<file path="config.mk">
export PLATFORM = asap7
export DESIGN_NAME = sm_stim_gen
export DESIGN_NICKNAME = d
export VERILOG_FILES = /design/src/rtl/sm_stim_gen.sv
export SDC_FILE = /design/constraint.sdc
export NUM_CORES = 1
export LEC_CHECK = 0
export ABC_AREA = 1
export BUFFER_PORTS_ARGS = -buffer_cell BUFx2_ASAP7_75t_R
export CAP_MARGIN = 10
export CORE_MARGIN = 1
export CORE_UTILIZATION = 40
export CORNER = BC
export CTS_CLUSTER_SIZE = 14
export DETAILED_ROUTE_END_ITERATION = 10
export GPL_ROUTABILITY_DRIVEN = 0
export PLACE_DENSITY = 0.56
export SYNTH_ARGS = -nofsm -noshare
export SYNTH_HDL_FRONTEND = slang
export SYNTH_SLANG_ARGS = --single-unit
</file>
<file path="constraint.sdc">
# times in ps, capacitances in fF
create_clock -name clk -period 365 [get_ports clk]
set_input_delay 18.25 -clock clk [delete_from_list [all_inputs] [get_ports clk]]
set_output_delay 18.25 -clock clk [all_outputs]
set_load 0.5 [all_outputs]
</file>
<file path="src/rtl/sm_stim_gen.sv">
// Stimulus sequencer: replays a loaded vector table onto i1/i2 one vector per clock
// and counts err/o1 responses from the FSM under test.
module sm_stim_gen #(
  parameter  int DEPTH = 16,
  parameter  int CNT_W = 8,
  localparam int AW    = $clog2(DEPTH)
) (
  input  logic             clk,
  input  logic             nrst,
  input  logic             wr_en,
  input  logic [AW-1:0]    wr_addr,
  input  logic [1:0]       wr_data,
  input  logic [AW:0]      len,
  input  logic             start,
  input  logic             o1,
  input  logic             o2,
  input  logic             err,
  output logic             i1,
  output logic             i2,
  output logic             busy,
  output logic             done,
  output logic [CNT_W-1:0] err_cnt,
  output logic [CNT_W-1:0] o1_cnt
);

  typedef enum logic [1:0] {IDLE, RUN, FLUSH, DONE} state_t;

  localparam logic [AW:0] DEPTH_L = (AW+1)'(DEPTH);

  state_t           state_reg, state_next;
  logic [1:0]       mem [DEPTH];
  logic [1:0]       vec_reg;
  logic [AW:0]      idx_reg, len_reg, len_eff;
  logic [CNT_W-1:0] err_cnt_reg, o1_cnt_reg;
  logic             accept, sampling;
  logic             unused_ok;

  // o2 is reserved; keep it on the port without feeding any logic
  assign unused_ok = ^{o2, 1'b0};

  assign len_eff  = (len > DEPTH_L) ? DEPTH_L : len;
  assign sampling = (state_reg == RUN) || (state_reg == FLUSH);
  assign busy     = sampling;
  assign done     = (state_reg == DONE);
  assign {i2, i1} = vec_reg;
  assign err_cnt  = err_cnt_reg;
  assign o1_cnt   = o1_cnt_reg;

  always_comb begin
    state_next = state_reg;
    accept     = 1'b0;
    case (state_reg)
      IDLE: begin
        if (start && (len_eff != '0)) begin
          accept     = 1'b1;
          state_next = RUN;
        end
      end
      RUN:     if (idx_reg == len_reg) state_next = FLUSH;
      FLUSH:   state_next = DONE;
      DONE:    state_next = IDLE;
      default: state_next = IDLE;
    endcase
  end

  // Table is not reset; a start in the same cycle as a write to entry 0 replays old data
  always_ff @(posedge clk) begin
    if (wr_en && !busy) mem[wr_addr] <= wr_data;
  end

  always_ff @(posedge clk or negedge nrst) begin
    if (!nrst) begin
      state_reg   <= IDLE;
      vec_reg     <= '0;
      idx_reg     <= '0;
      len_reg     <= '0;
      err_cnt_reg <= '0;
      o1_cnt_reg  <= '0;
    end else begin
      state_reg <= state_next;
      if (accept) begin
        vec_reg     <= mem[0];
        idx_reg     <= (AW+1)'(1);
        len_reg     <= len_eff;
        err_cnt_reg <= '0;
        o1_cnt_reg  <= '0;
      end else begin
        if ((state_reg == RUN) && (idx_reg < len_reg)) begin
          vec_reg <= mem[idx_reg[AW-1:0]];
          idx_reg <= idx_reg + 1'b1;
        end
        if (state_reg == FLUSH) vec_reg <= '0;
        // RUN and FLUSH edges each sample one response; counters saturate
        if (sampling) begin
          if (err && (err_cnt_reg != '1)) err_cnt_reg <= err_cnt_reg + 1'b1;
          if (o1 && (o1_cnt_reg != '1))   o1_cnt_reg  <= o1_cnt_reg + 1'b1;
        end
      end
    end
  end

endmodule

</file>
==> impl_results.md, run 1 <==
- Status: completed
- Die area: 190 µm²
- Critical R2R Capture: vec_reg[0]
- Final setup TNS: 0 ps
- Final setup vio count: 0
- Crit path DAT: 294 ps
- TritonRoute pass-1 iters: 2
- Number of global-route vias before repair: 3,568
- Hold Path End: len_reg[4]
- Synth Flop Type: DFFHQNx1
- H-tree level count: 3
- Global-route wire length before repair: 1680 µm
- Leading cell types in the layout, fill and taps excluded: 83 x NAND2x1, 71 x INVx1, 59 x OAI21x1
- Length of routed wiring on M2: 410 µm
- Maximum vdd drop: 0.00579 V
- Skew final: 2.89 ps
- Power Density: 21,400 nW/µm²
- Relative slew slack: 0.501
- Unrepaired setup endpoints after global routing: no
- Hold-critical path depth: 4
- Clock-pin slew of the registers on the worst-case setup and hold paths: 15 ps
- Most common cell after layout, fill and taps aside: NAND2x1
- Largest net degree at the start of global routing: 29
- R2R cell count: 8
- Yosys reg bits: 62
- Final Hold Fails: 0
- Routed vias: 3,598
- Skew-Pair Late Insertion Delay: 46 ps
- Reg2Reg Launch Point: idx_reg[0]
- CTS max path bufs: 2
- Pins Over Slew Limit: 0
- Ant diodes: 0
- Nets: 534
- Post-layout min period: 253 ps
- Synth warn: 1
- Die Span Y: 13.8 µm
- Initial Utilization: 0.408
- Sequential-to-total area share from yosys stat: 0.373
- Syn Area/Cell: 0.126 µm²
- Routed vias/inst: 5.94
- Netlist area before placement: 55.6 µm²
- Footprint of the multi-input gates: 30.2 µm²
- CP peak stage delay: 74 ps
- Clock Tree Root: BUFx4
- I/O Pins: 38
- Largest register FFs: 32
- Area delta synth->final: 13.7%
- M3 WL post-DR: 489 µm
- Critical path class: flop to flop
- GRT Overall Usage: 0.0690
- Worst Hold Class: input port to flop
- Fill cells: 763
- Crit Path Max Fanout: 13
- FFs w/ async S/R, synth: 0.484
- Die Width: 13.8 µm
- Antenna viol nets, final: 0
- TritonCTS Sinks: 62
- FP Rows: 43
- CTS Buf Count: 9
- Setup slack, reg-to-reg: 112 ps
- Crit end category: flop
- Number of port buffers: 36
- Drt wl/cell: 1.62 µm
- Post-route cell area: 63.2 µm²
- Synth Instances: 440
- Sequential Area: 20.7 µm²
- Cell variety after synth: 28
- Layout cell share with drive strength beyond 1: 0.215
- Crit share post-route: 0.693
- # resized after CTS: 0
- CTS tree: done
- Final HPWL DP: 740 µm
- Post-CTS Setup Repair Bufs: 0
- Highest clock rate: 3950 MHz
- Critical Path, Cell by Cell: INVx1 -> NOR2x1 -> NAND2x1 -> NAND2x1 -> OAI21x1 -> AOI21x1 -> OAI21x1 -> AOI21x1
- Measured slew at the worst slew-check pin: 160 ps
- Worst hold start: len[4]
- Leakage: 31.9 nW
- Core Region: 136 µm²
- Fin cells: 606
- Placed Area: 60.8 µm²
- DRC viols: 0
- Worst hold slack: 4.14 ps
- Final global-route overflow total: 0
- M4 Routed Length: 52 µm
- Initial DRC Count: 94
- Max-cap check violation count: 0
- Routed wire length: 981 µm
- Critical path launch point type: flop
- Dpl cells: 576
- Required time worst endpoint: 407 ps
- Slowest stage cell, crit path: DFFASRHQNx1
==> what timing repair did <==
action / 4_1_cts / 5_1_grt
hold buffers: 15 / 0
endpoints found under the hold margin: 34 / 0
endpoints found under the setup margin: 0 / 0
==> stage by stage <==
stage / setup slack, ps / utilization / power, W
floorplan: 165 / - / 0.00111
global placement: 116 / 0.447 / 0.00119
detailed placement: 114 / 0.447 / 0.00119
CTS: 111 / 0.464 / 0.00136
global route: 99.5 / 0.464 / 0.00141
finish: 112 / 0.464 / 0.00135
==> critical path, delay by kind of cell, from the launching register on <==
kind / cells / cell delay (ps)
AND/OR/NAND/NOR: 3 / 61
flip-flops: 1 / 74
buffers and inverters: 1 / 65
AO/OA/AOI/OAI: 4 / 44
==> where the power goes <==
part           leakage, nW  total [W]  switching (W)  internal [W]
Clock                0.919   0.000164      0.0000871     0.0000766
Sequential            8.23   0.000482      0.0000835      0.000399
Combinational         22.7   0.000704       0.000428      0.000276
Total                 31.9    0.00135       0.000599      0.000751
==> cells in the mapped netlist (6+ instances only) <==
cell type     n  area (µm²)
AOI211x1      6        1.05
NOR2x1       32        2.80
AND2x2       14        1.22
OAI21x1      59        6.88
BUFx2         9       0.656
INVx1        70        3.06
NAND2x2      13        1.90
AOI21x1      32        3.73
AO21x1       16        1.40
DFFHQNx1     32        9.33
NOR2x2        6       0.875
AND3x1        6       0.525
NAND2x1      83        7.26
DFFASRHQNx1  30        11.4
==> worst max-delay path by stage <==
stage                             to  startpoint  cells past startpoint  slack (ps)
after floorplan           idx_reg[1]  idx_reg[2]                      8         165
after global placement    vec_reg[1]  idx_reg[0]                      8         116
after detailed placement  vec_reg[0]  idx_reg[0]                      8         114
after CTS                 vec_reg[1]  idx_reg[0]                      8         111
after global routing      vec_reg[0]  idx_reg[0]                      8          99
final                     vec_reg[0]  idx_reg[0]                      8         112
==> kinds of logic after synthesis <==
| logic type | Yosys count | share of synthesized area |
|---|---|---|
| xor+xnor | 3 | 0.00866 |
| compound gates | 123 | 0.259 |
| simple gates | 161 | 0.277 |
| flops | 62 | 0.373 |
| buf+inv | 90 | 0.0824 |
| other cells | 1 | 0.000787 |
==> area by class of cell <==
cell class / count / area share
multi-input cells: 287 / 0.479
flip-flops and latches: 62 / 0.328
repair buffers: 51 / 0.0589
inverters: 75 / 0.0533
well taps: 86 / 0.0397
tie cells: 30 / 0.0208
clock buffers: 14 / 0.0203
clock inverters: 1 / 0.000692
==> per-layer routing <==
metal / track usage / share of wire
M2: 0.151 / 0.42
M7: 0 / 0
M5: 0.0275 / 0.030
M6: 0 / 0
M4: 0.0193 / 0.053
M3: 0.139 / 0.50
Power figures use the tool's default switching activity.
==> run 2: changes to the inputs <==
Settings changed: PLACE_DENSITY 0.56 to 0.58.
Clock period 365 ps to 210 ps, I/O delays scaled along.
==> impl_results.md, run 2 (synthesis gave the netlist of run 1 again) <==
- Measured slew at the worst slew-check pin: 155 ps (was 160 ps)
- Routed vias: 3,733 (was 3,598)
- Unrepaired setup endpoints after global routing: no (unchanged)
- Routed wire length: 1000 µm (was 981 µm)
- Clock-pin slew of the registers on the worst-case setup and hold paths: 16 ps (was 15 ps)
- Worst hold slack: 4.48 ps (was 4.14 ps)
- TritonRoute pass-1 iters: 3 (was 2)
- Drt wl/cell: 1.58 µm (was 1.62 µm)
- Required time worst endpoint: 244 ps (was 407 ps)
- Final Power: 0.00245 W (was 0.00135 W)
- TritonCTS Sinks: 62 (unchanged)
- Most common cell after layout, fill and taps aside: NAND2x1 (unchanged)
- Reg2Reg Launch Point: state_reg[0] (was idx_reg[0])
- CTS max path bufs: 2 (unchanged)
- Power Density: 37,400 nW/µm² (was 21,400 nW/µm²)
- CTS tree: done (unchanged)
- Die Width: 13.8 µm (unchanged)
- Critical path class: flop to flop (unchanged)
- Leakage: 34.1 nW (was 31.9 nW)
- Post-route cell area: 65.7 µm² (was 63.2 µm²)
- Skew final: 3.02 ps (was 2.89 ps)
- Die area: 190 µm² (unchanged)
- Final Hold Fails: 0 (unchanged)
- Die Span Y: 13.8 µm (unchanged)
- Number of global-route vias before repair: 3,642 (was 3,568)
- Number of port buffers: 36 (unchanged)
- Worst hold start: wr_addr[0] (was len[4])
- Ant diodes: 0 (unchanged)
- Status: completed (unchanged)
- # resized after CTS: 0 (unchanged)
- I/O Pins: 38 (unchanged)
- H-tree level count: 3 (unchanged)
- GRT Overall Usage: 0.0697 (was 0.0690)
- Skew-Pair Late Insertion Delay: 46 ps (about the same)
- Pins Over Slew Limit: 0 (unchanged)
- Relative slew slack: 0.515 (was 0.501)
- Final setup TNS: 0 ps (unchanged)
- Largest net degree at the start of global routing: 31 (was 29)
- Routed vias/inst: 5.89 (was 5.94)
- Layout cell share with drive strength beyond 1: 0.255 (was 0.215)
- Crit path launch: state_reg[0] (was idx_reg[0])
- Largest register FFs: 32 (unchanged)
- Crit Path Max Fanout: 8 (was 13)
- Highest clock rate: 4890 MHz (was 3950 MHz)
- Global-route wire length before repair: 1700 µm (was 1680 µm)
- Worst Hold Class: input port to flop (unchanged)
- Length of routed wiring on M2: 425 µm (was 410 µm)
- M4 Routed Length: 49 µm (was 52 µm)
- Fill cells: 782 (was 763)
- Max-cap check violation count: 0 (unchanged)
- Initial DRC Count: 82 (was 94)
- Maximum vdd drop: 0.0106 V (was 0.00579 V)
- Leading cell types in the layout, fill and taps excluded: 83 x NAND2x1, 71 x INVx1, 59 x OAI21x1, 59 x BUFx2 (was 83 x NAND2x1, 71 x INVx1, 59 x OAI21x1)
- Clock Tree Root: BUFx4 (unchanged)
- Final global-route overflow total: 0 (unchanged)
- Nets: 561 (was 534)
- Fin cells: 634 (was 606)
- Crit share post-route: 0.974 (was 0.693)
- DRC viols: 0 (unchanged)
- Placed Area: 62.1 µm² (was 60.8 µm²)
- Post-layout min period: 204 ps (was 253 ps)
- FP Rows: 43 (unchanged)
- M3 WL post-DR: 499 µm (was 489 µm)
- Area delta synth->final: 18.2% (was 13.7%)
- Footprint of the multi-input gates: 30.2 µm² (unchanged)
- Critical path launch point type: flop (unchanged)
- Sequential Area: 20.7 µm² (unchanged)
- Dpl cells: 591 (was 576)
- Antenna viol nets, final: 0 (unchanged)
- Initial Utilization: 0.408 (unchanged)
- Final HPWL DP: 759 µm (was 740 µm)
- Crit path DAT: 238 ps (was 294 ps)
- CTS Buf Count: 9 (unchanged)
- Core Region: 136 µm² (unchanged)
- Crit end category: flop (unchanged)
- Final setup vio count: 0 (unchanged)
-- run 2: cell types whose count changed in the layout (fill, tap and decap cells not counted), sizes merged --
cell,delta
INV,+3
BUF,+25
-- run 2: final timing paths --
path / to / slack, ps / depth (start not counted)
worst min-delay path: mem[15][0] / 4 / 4
worst min register to register: err_cnt[5] / 39 / 1
max in group asynchronous: o1_cnt[0] / 173 / 4
worst max-delay path: mem[10][1] / 6 / 8
min in group asynchronous: err_cnt[3] / 11 / 4
worst max register to register: mem[10][1] / 6 / 8
-- run 2: report_power, final --
| part | total (W) | internal (W) | switching [W] |
|---|---|---|---|
| sequential | 0.000806 | 0.000692 | 0.000114 |
| clock | 0.000314 | 0.000144 | 0.000170 |
| combinational | 0.00133 | 0.000537 | 0.000796 |
| total | 0.00245 | 0.00137 | 0.00108 |
-- run 2: metal layers --
metal	track usage	vias to the layer above	share of wire
M7	0	-	0
M6	0	0	0
M5	0.0262	0	0.027
M4	0.0201	25	0.049
M3	0.141	101	0.50
M2	0.153	2051	0.42
M1	-	1556	-
-- run 2: cell type report --
type / count / area share
multi-input cells: 287 / 0.460
flip-flops and latches: 62 / 0.315
repair buffers: 78 / 0.0917
inverters: 75 / 0.0513
well taps: 86 / 0.0382
tie cells: 30 / 0.0200
clock buffers: 12 / 0.0193
clock inverters: 4 / 0.00400
-- run 2: critical path: stages (launching register included) --
cell	delay, ps
DFFASRHQNx1	47
INVx2	11
OR2x2	18
NAND2x2	17
NOR2x2	14
AND3x1	40
NAND2x1	16
BUFx3	17
OAI21x1	8
-- run 2: metrics by stage --
stage | setup WS, ps | utilization
final | 5.56 | 0.483
after global routing | 0.150 | 0.483
after CTS | 5.87 | 0.479
after detailed placement | 7.48 | 0.456
after global placement | 10.2 | 0.456
after floorplan | 9.52 | -
-- run 2: what timing repair did --
| action | 4_1_cts | 5_1_grt |
|---|---|---|
| endpoints found under the setup margin | 0 | 3 |
| setup buffers | 0 | 4 |
| hold buffers | 22 | 1 |
| hold endpoints to repair | 42 | 1 |
==> run 3: changes to the inputs <==
Clock period 210 ps to 174 ps, I/O delays scaled along.
==> impl_results.md, run 3 (synthesis gave the netlist of run 1 again) <==
- Sw Pwr: 0.00139 W (was 0.00108 W)
- Clock share of power: 0.129 (was 0.128)
- Final WS setup: -12.2 ps (was 5.56 ps)
- Layout cell share with drive strength beyond 1: 0.345 (was 0.255)
- Final global-route overflow total: 0 (unchanged)
- Skew-Pair Late Insertion Delay: 47 ps (was 46 ps)
- Unrepaired setup endpoints after global routing: yes (was no)
- Global-route wire length before repair: 1750 µm (was 1700 µm)
- Max-cap check violation count: 0 (unchanged)
- Length of routed wiring on M2: 427 µm (was 425 µm)
- Leakage: 40.8 nW (was 34.1 nW)
- CTS tree: done (unchanged)
- Antenna viol nets, final: 0 (unchanged)
- Routed vias: 3,886 (was 3,733)
- DRC viols: 0 (unchanged)
- Die Width: 13.8 µm (unchanged)
- Number of port buffers: 36 (unchanged)
- Dpl cells: 619 (was 591)
- Final setup TNS: -241 ps (was 0 ps)
- Sw Ratio: 0.428 (was 0.440)
- Critical path class: flop to flop (unchanged)
- Drt wl/cell: 1.56 µm (was 1.58 µm)
- Measured slew at the worst slew-check pin: 114 ps (was 155 ps)
- Ant diodes: 0 (unchanged)
- Worst hold slack: 0.977 ps (was 4.48 ps)
- Worst Hold Class: input port to flop (unchanged)
- Critical path launch point type: flop (unchanged)
- GRT Overall Usage: 0.0712 (was 0.0697)
- Leading cell types in the layout, fill and taps excluded: 65 x INVx1, 65 x NAND2x1, 59 x OAI21x1 (was 83 x NAND2x1, 71 x INVx1, 59 x OAI21x1, 59 x BUFx2)
- Failing checks: setup timing
- Nets: 595 (was 561)
- Die Span Y: 13.8 µm (unchanged)
- CP peak stage delay: 46 ps (was 47 ps)
- M3 WL post-DR: 537 µm (was 499 µm)
- Place WS: -11.1 ps (was 7.48 ps)
- TritonCTS Sinks: 62 (unchanged)
- Fin cells: 668 (was 634)
- Area delta synth->final: 28.5% (was 18.2%)
- P_int: 0.00186 W (was 0.00137 W)
- CTS max path bufs: 2 (unchanged)
- Final HPWL DP: 803 µm (was 759 µm)
- Routed vias/inst: 5.82 (was 5.89)
- Relative slew slack: 0.642 (was 0.515)
- Logic pwr share: 0.574 (was 0.543)
- FP Rows: 43 (unchanged)
- Clock Tree Root: BUFx4 (unchanged)
- Core Region: 136 µm² (unchanged)
- H-tree level count: 3 (unchanged)
- Crit path DAT: 220 ps (was 238 ps)
- Final Power: 0.00326 W (was 0.00245 W)
- Highest clock rate: 5370 MHz (was 4890 MHz)
- Largest register FFs: 32 (unchanged)
- Skew final: 2.61 ps (was 3.02 ps)
- Crit end category: flop (unchanged)
- Slowest stage cell, crit path: DFFASRHQNx1 (unchanged)
- Post-layout min period: 186 ps (was 204 ps)
- Required time worst endpoint: 208 ps (was 244 ps)
- CP most frequent cell: NAND2x2
- I/O Pins: 38 (unchanged)
- Final setup vio count: 39 (was 0)
- CTS Buf Count: 9 (unchanged)
- M4 Routed Length: 53 µm (was 49 µm)
- Critical Path, Cell by Cell: INVx2 -> OR2x2 -> NAND2x2 -> NOR2x2 -> BUFx3 -> AND3x4 -> NAND2x2 -> NAND2x1 -> OAI21x1 (was INVx2 -> OR2x2 -> NAND2x2 -> NOR2x2 -> AND3x1 -> NAND2x1 -> BUFx3 -> OAI21x1)
- Initial DRC Count: 45 (was 82)
- Initial Utilization: 0.408 (unchanged)
- Crit Path Max Fanout: 4 (was 8)
- Power Density: 45,600 nW/µm² (was 37,400 nW/µm²)
- Maximum vdd drop: 0.0141 V (was 0.0106 V)
- Sequential Power Share: 0.297 (was 0.328)
- Number of global-route vias before repair: 3,857 (was 3,642)
- Final Hold Fails: 0 (unchanged)
- Clock-pin slew of the registers on the worst-case setup and hold paths: 16 ps (about the same)
- Status: complete, but fails checks (was completed)
- Routed wire length: 1040 µm (was 1000 µm)
- Pins Over Slew Limit: 0 (unchanged)
- Largest net degree at the start of global routing: 31 (unchanged)
- Die area: 190 µm² (unchanged)
- Crit share post-route: 1.07 (was 0.974)
- TritonRoute pass-1 iters: 2 (was 3)
-- run 3: cell types whose count changed in the layout (fill, tap and decap cells not counted), moves of 3 or more --
cell / delta
BUFx3: +23
BUFx6f: +13
NOR2x2: +3
NAND2x1: -18
INVx1: -6
BUFx2: -3
NAND2x2: +18
-- run 3: worst paths after layout --
check / from / endpoint / slack (ps) / cells past startpoint
max in group asynchronous: nrst / len_reg[0] / 137 / 4
setup / recovery: state_reg[0] / mem[3][0] / -12 / 9
setup reg to reg: state_reg[0] / mem[3][0] / -12 / 9
min in group asynchronous: nrst / err_cnt[4] / 5 / 4
hold reg to reg: o1_cnt[5] / o1_cnt[5] / 39 / 1
hold / removal: wr_data[0] / mem[11][0] / 1 / 4
-- run 3: cell type report --
cell class / count / area (µm²)
tie: 30 / 1.31
fill: 757 / 64.7
sequential: 62 / 20.7
clock buffer: 14 / 1.57
multi-input combinational: 288 / 31.9
timing repair buffer: 111 / 9.75
tap: 86 / 2.51
inverter: 75 / 3.50
clock inverter: 2 / 0.146
-- run 3: per-stage QoR --
stage | util | area, µm²
4_1_cts | 0.512 | 69.7
3_3_place_gp | 0.485 | 66.0
5_1_grt | 0.525 | 71.4
2_1_floorplan | - | 57.9
3_5_place_dp | 0.485 | 66.0
6_report | 0.525 | 71.4
-- run 3: metal layers --
metal,track usage,share of wire
M7,0,0
M3,0.150,0.51
M4,0.0199,0.051
M6,0,0
M2,0.152,0.41
M5,0.0238,0.024
-- run 3: timing repair --
item                                   in CTS  in global routing
resized for setup                           6                 18
gates cloned                                1                  0
hold buffers                               19                  0
pin swaps                                  10                 15
setup buffers                               3                 10
endpoints found under the hold margin      39                  0
setup endpoints to repair                  43                 50
-- run 3: critical path, delay by kind of cell (launching register included) --
| kind | cells | cell delay (ps) |
|---|---|---|
| AO/OA/AOI/OAI | 1 | 6 |
| AND/OR/NAND/NOR | 6 | 93 |
| flip-flops | 1 | 46 |
| buffers and inverters | 2 | 24 |
-- run 3: power by group through the flow --
stage | clock network [W] | registers, W | logic, W
3_3_place_gp | 0 | 0.000985 | 0.00173
4_1_cts | 0.000423 | 0.000966 | 0.00179
2_1_floorplan | 0 | 0.000972 | 0.00138
3_5_place_dp | 0 | 0.000985 | 0.00173
5_1_grt | 0.000440 | 0.000982 | 0.00196
6_report | 0.000419 | 0.000968 | 0.00187
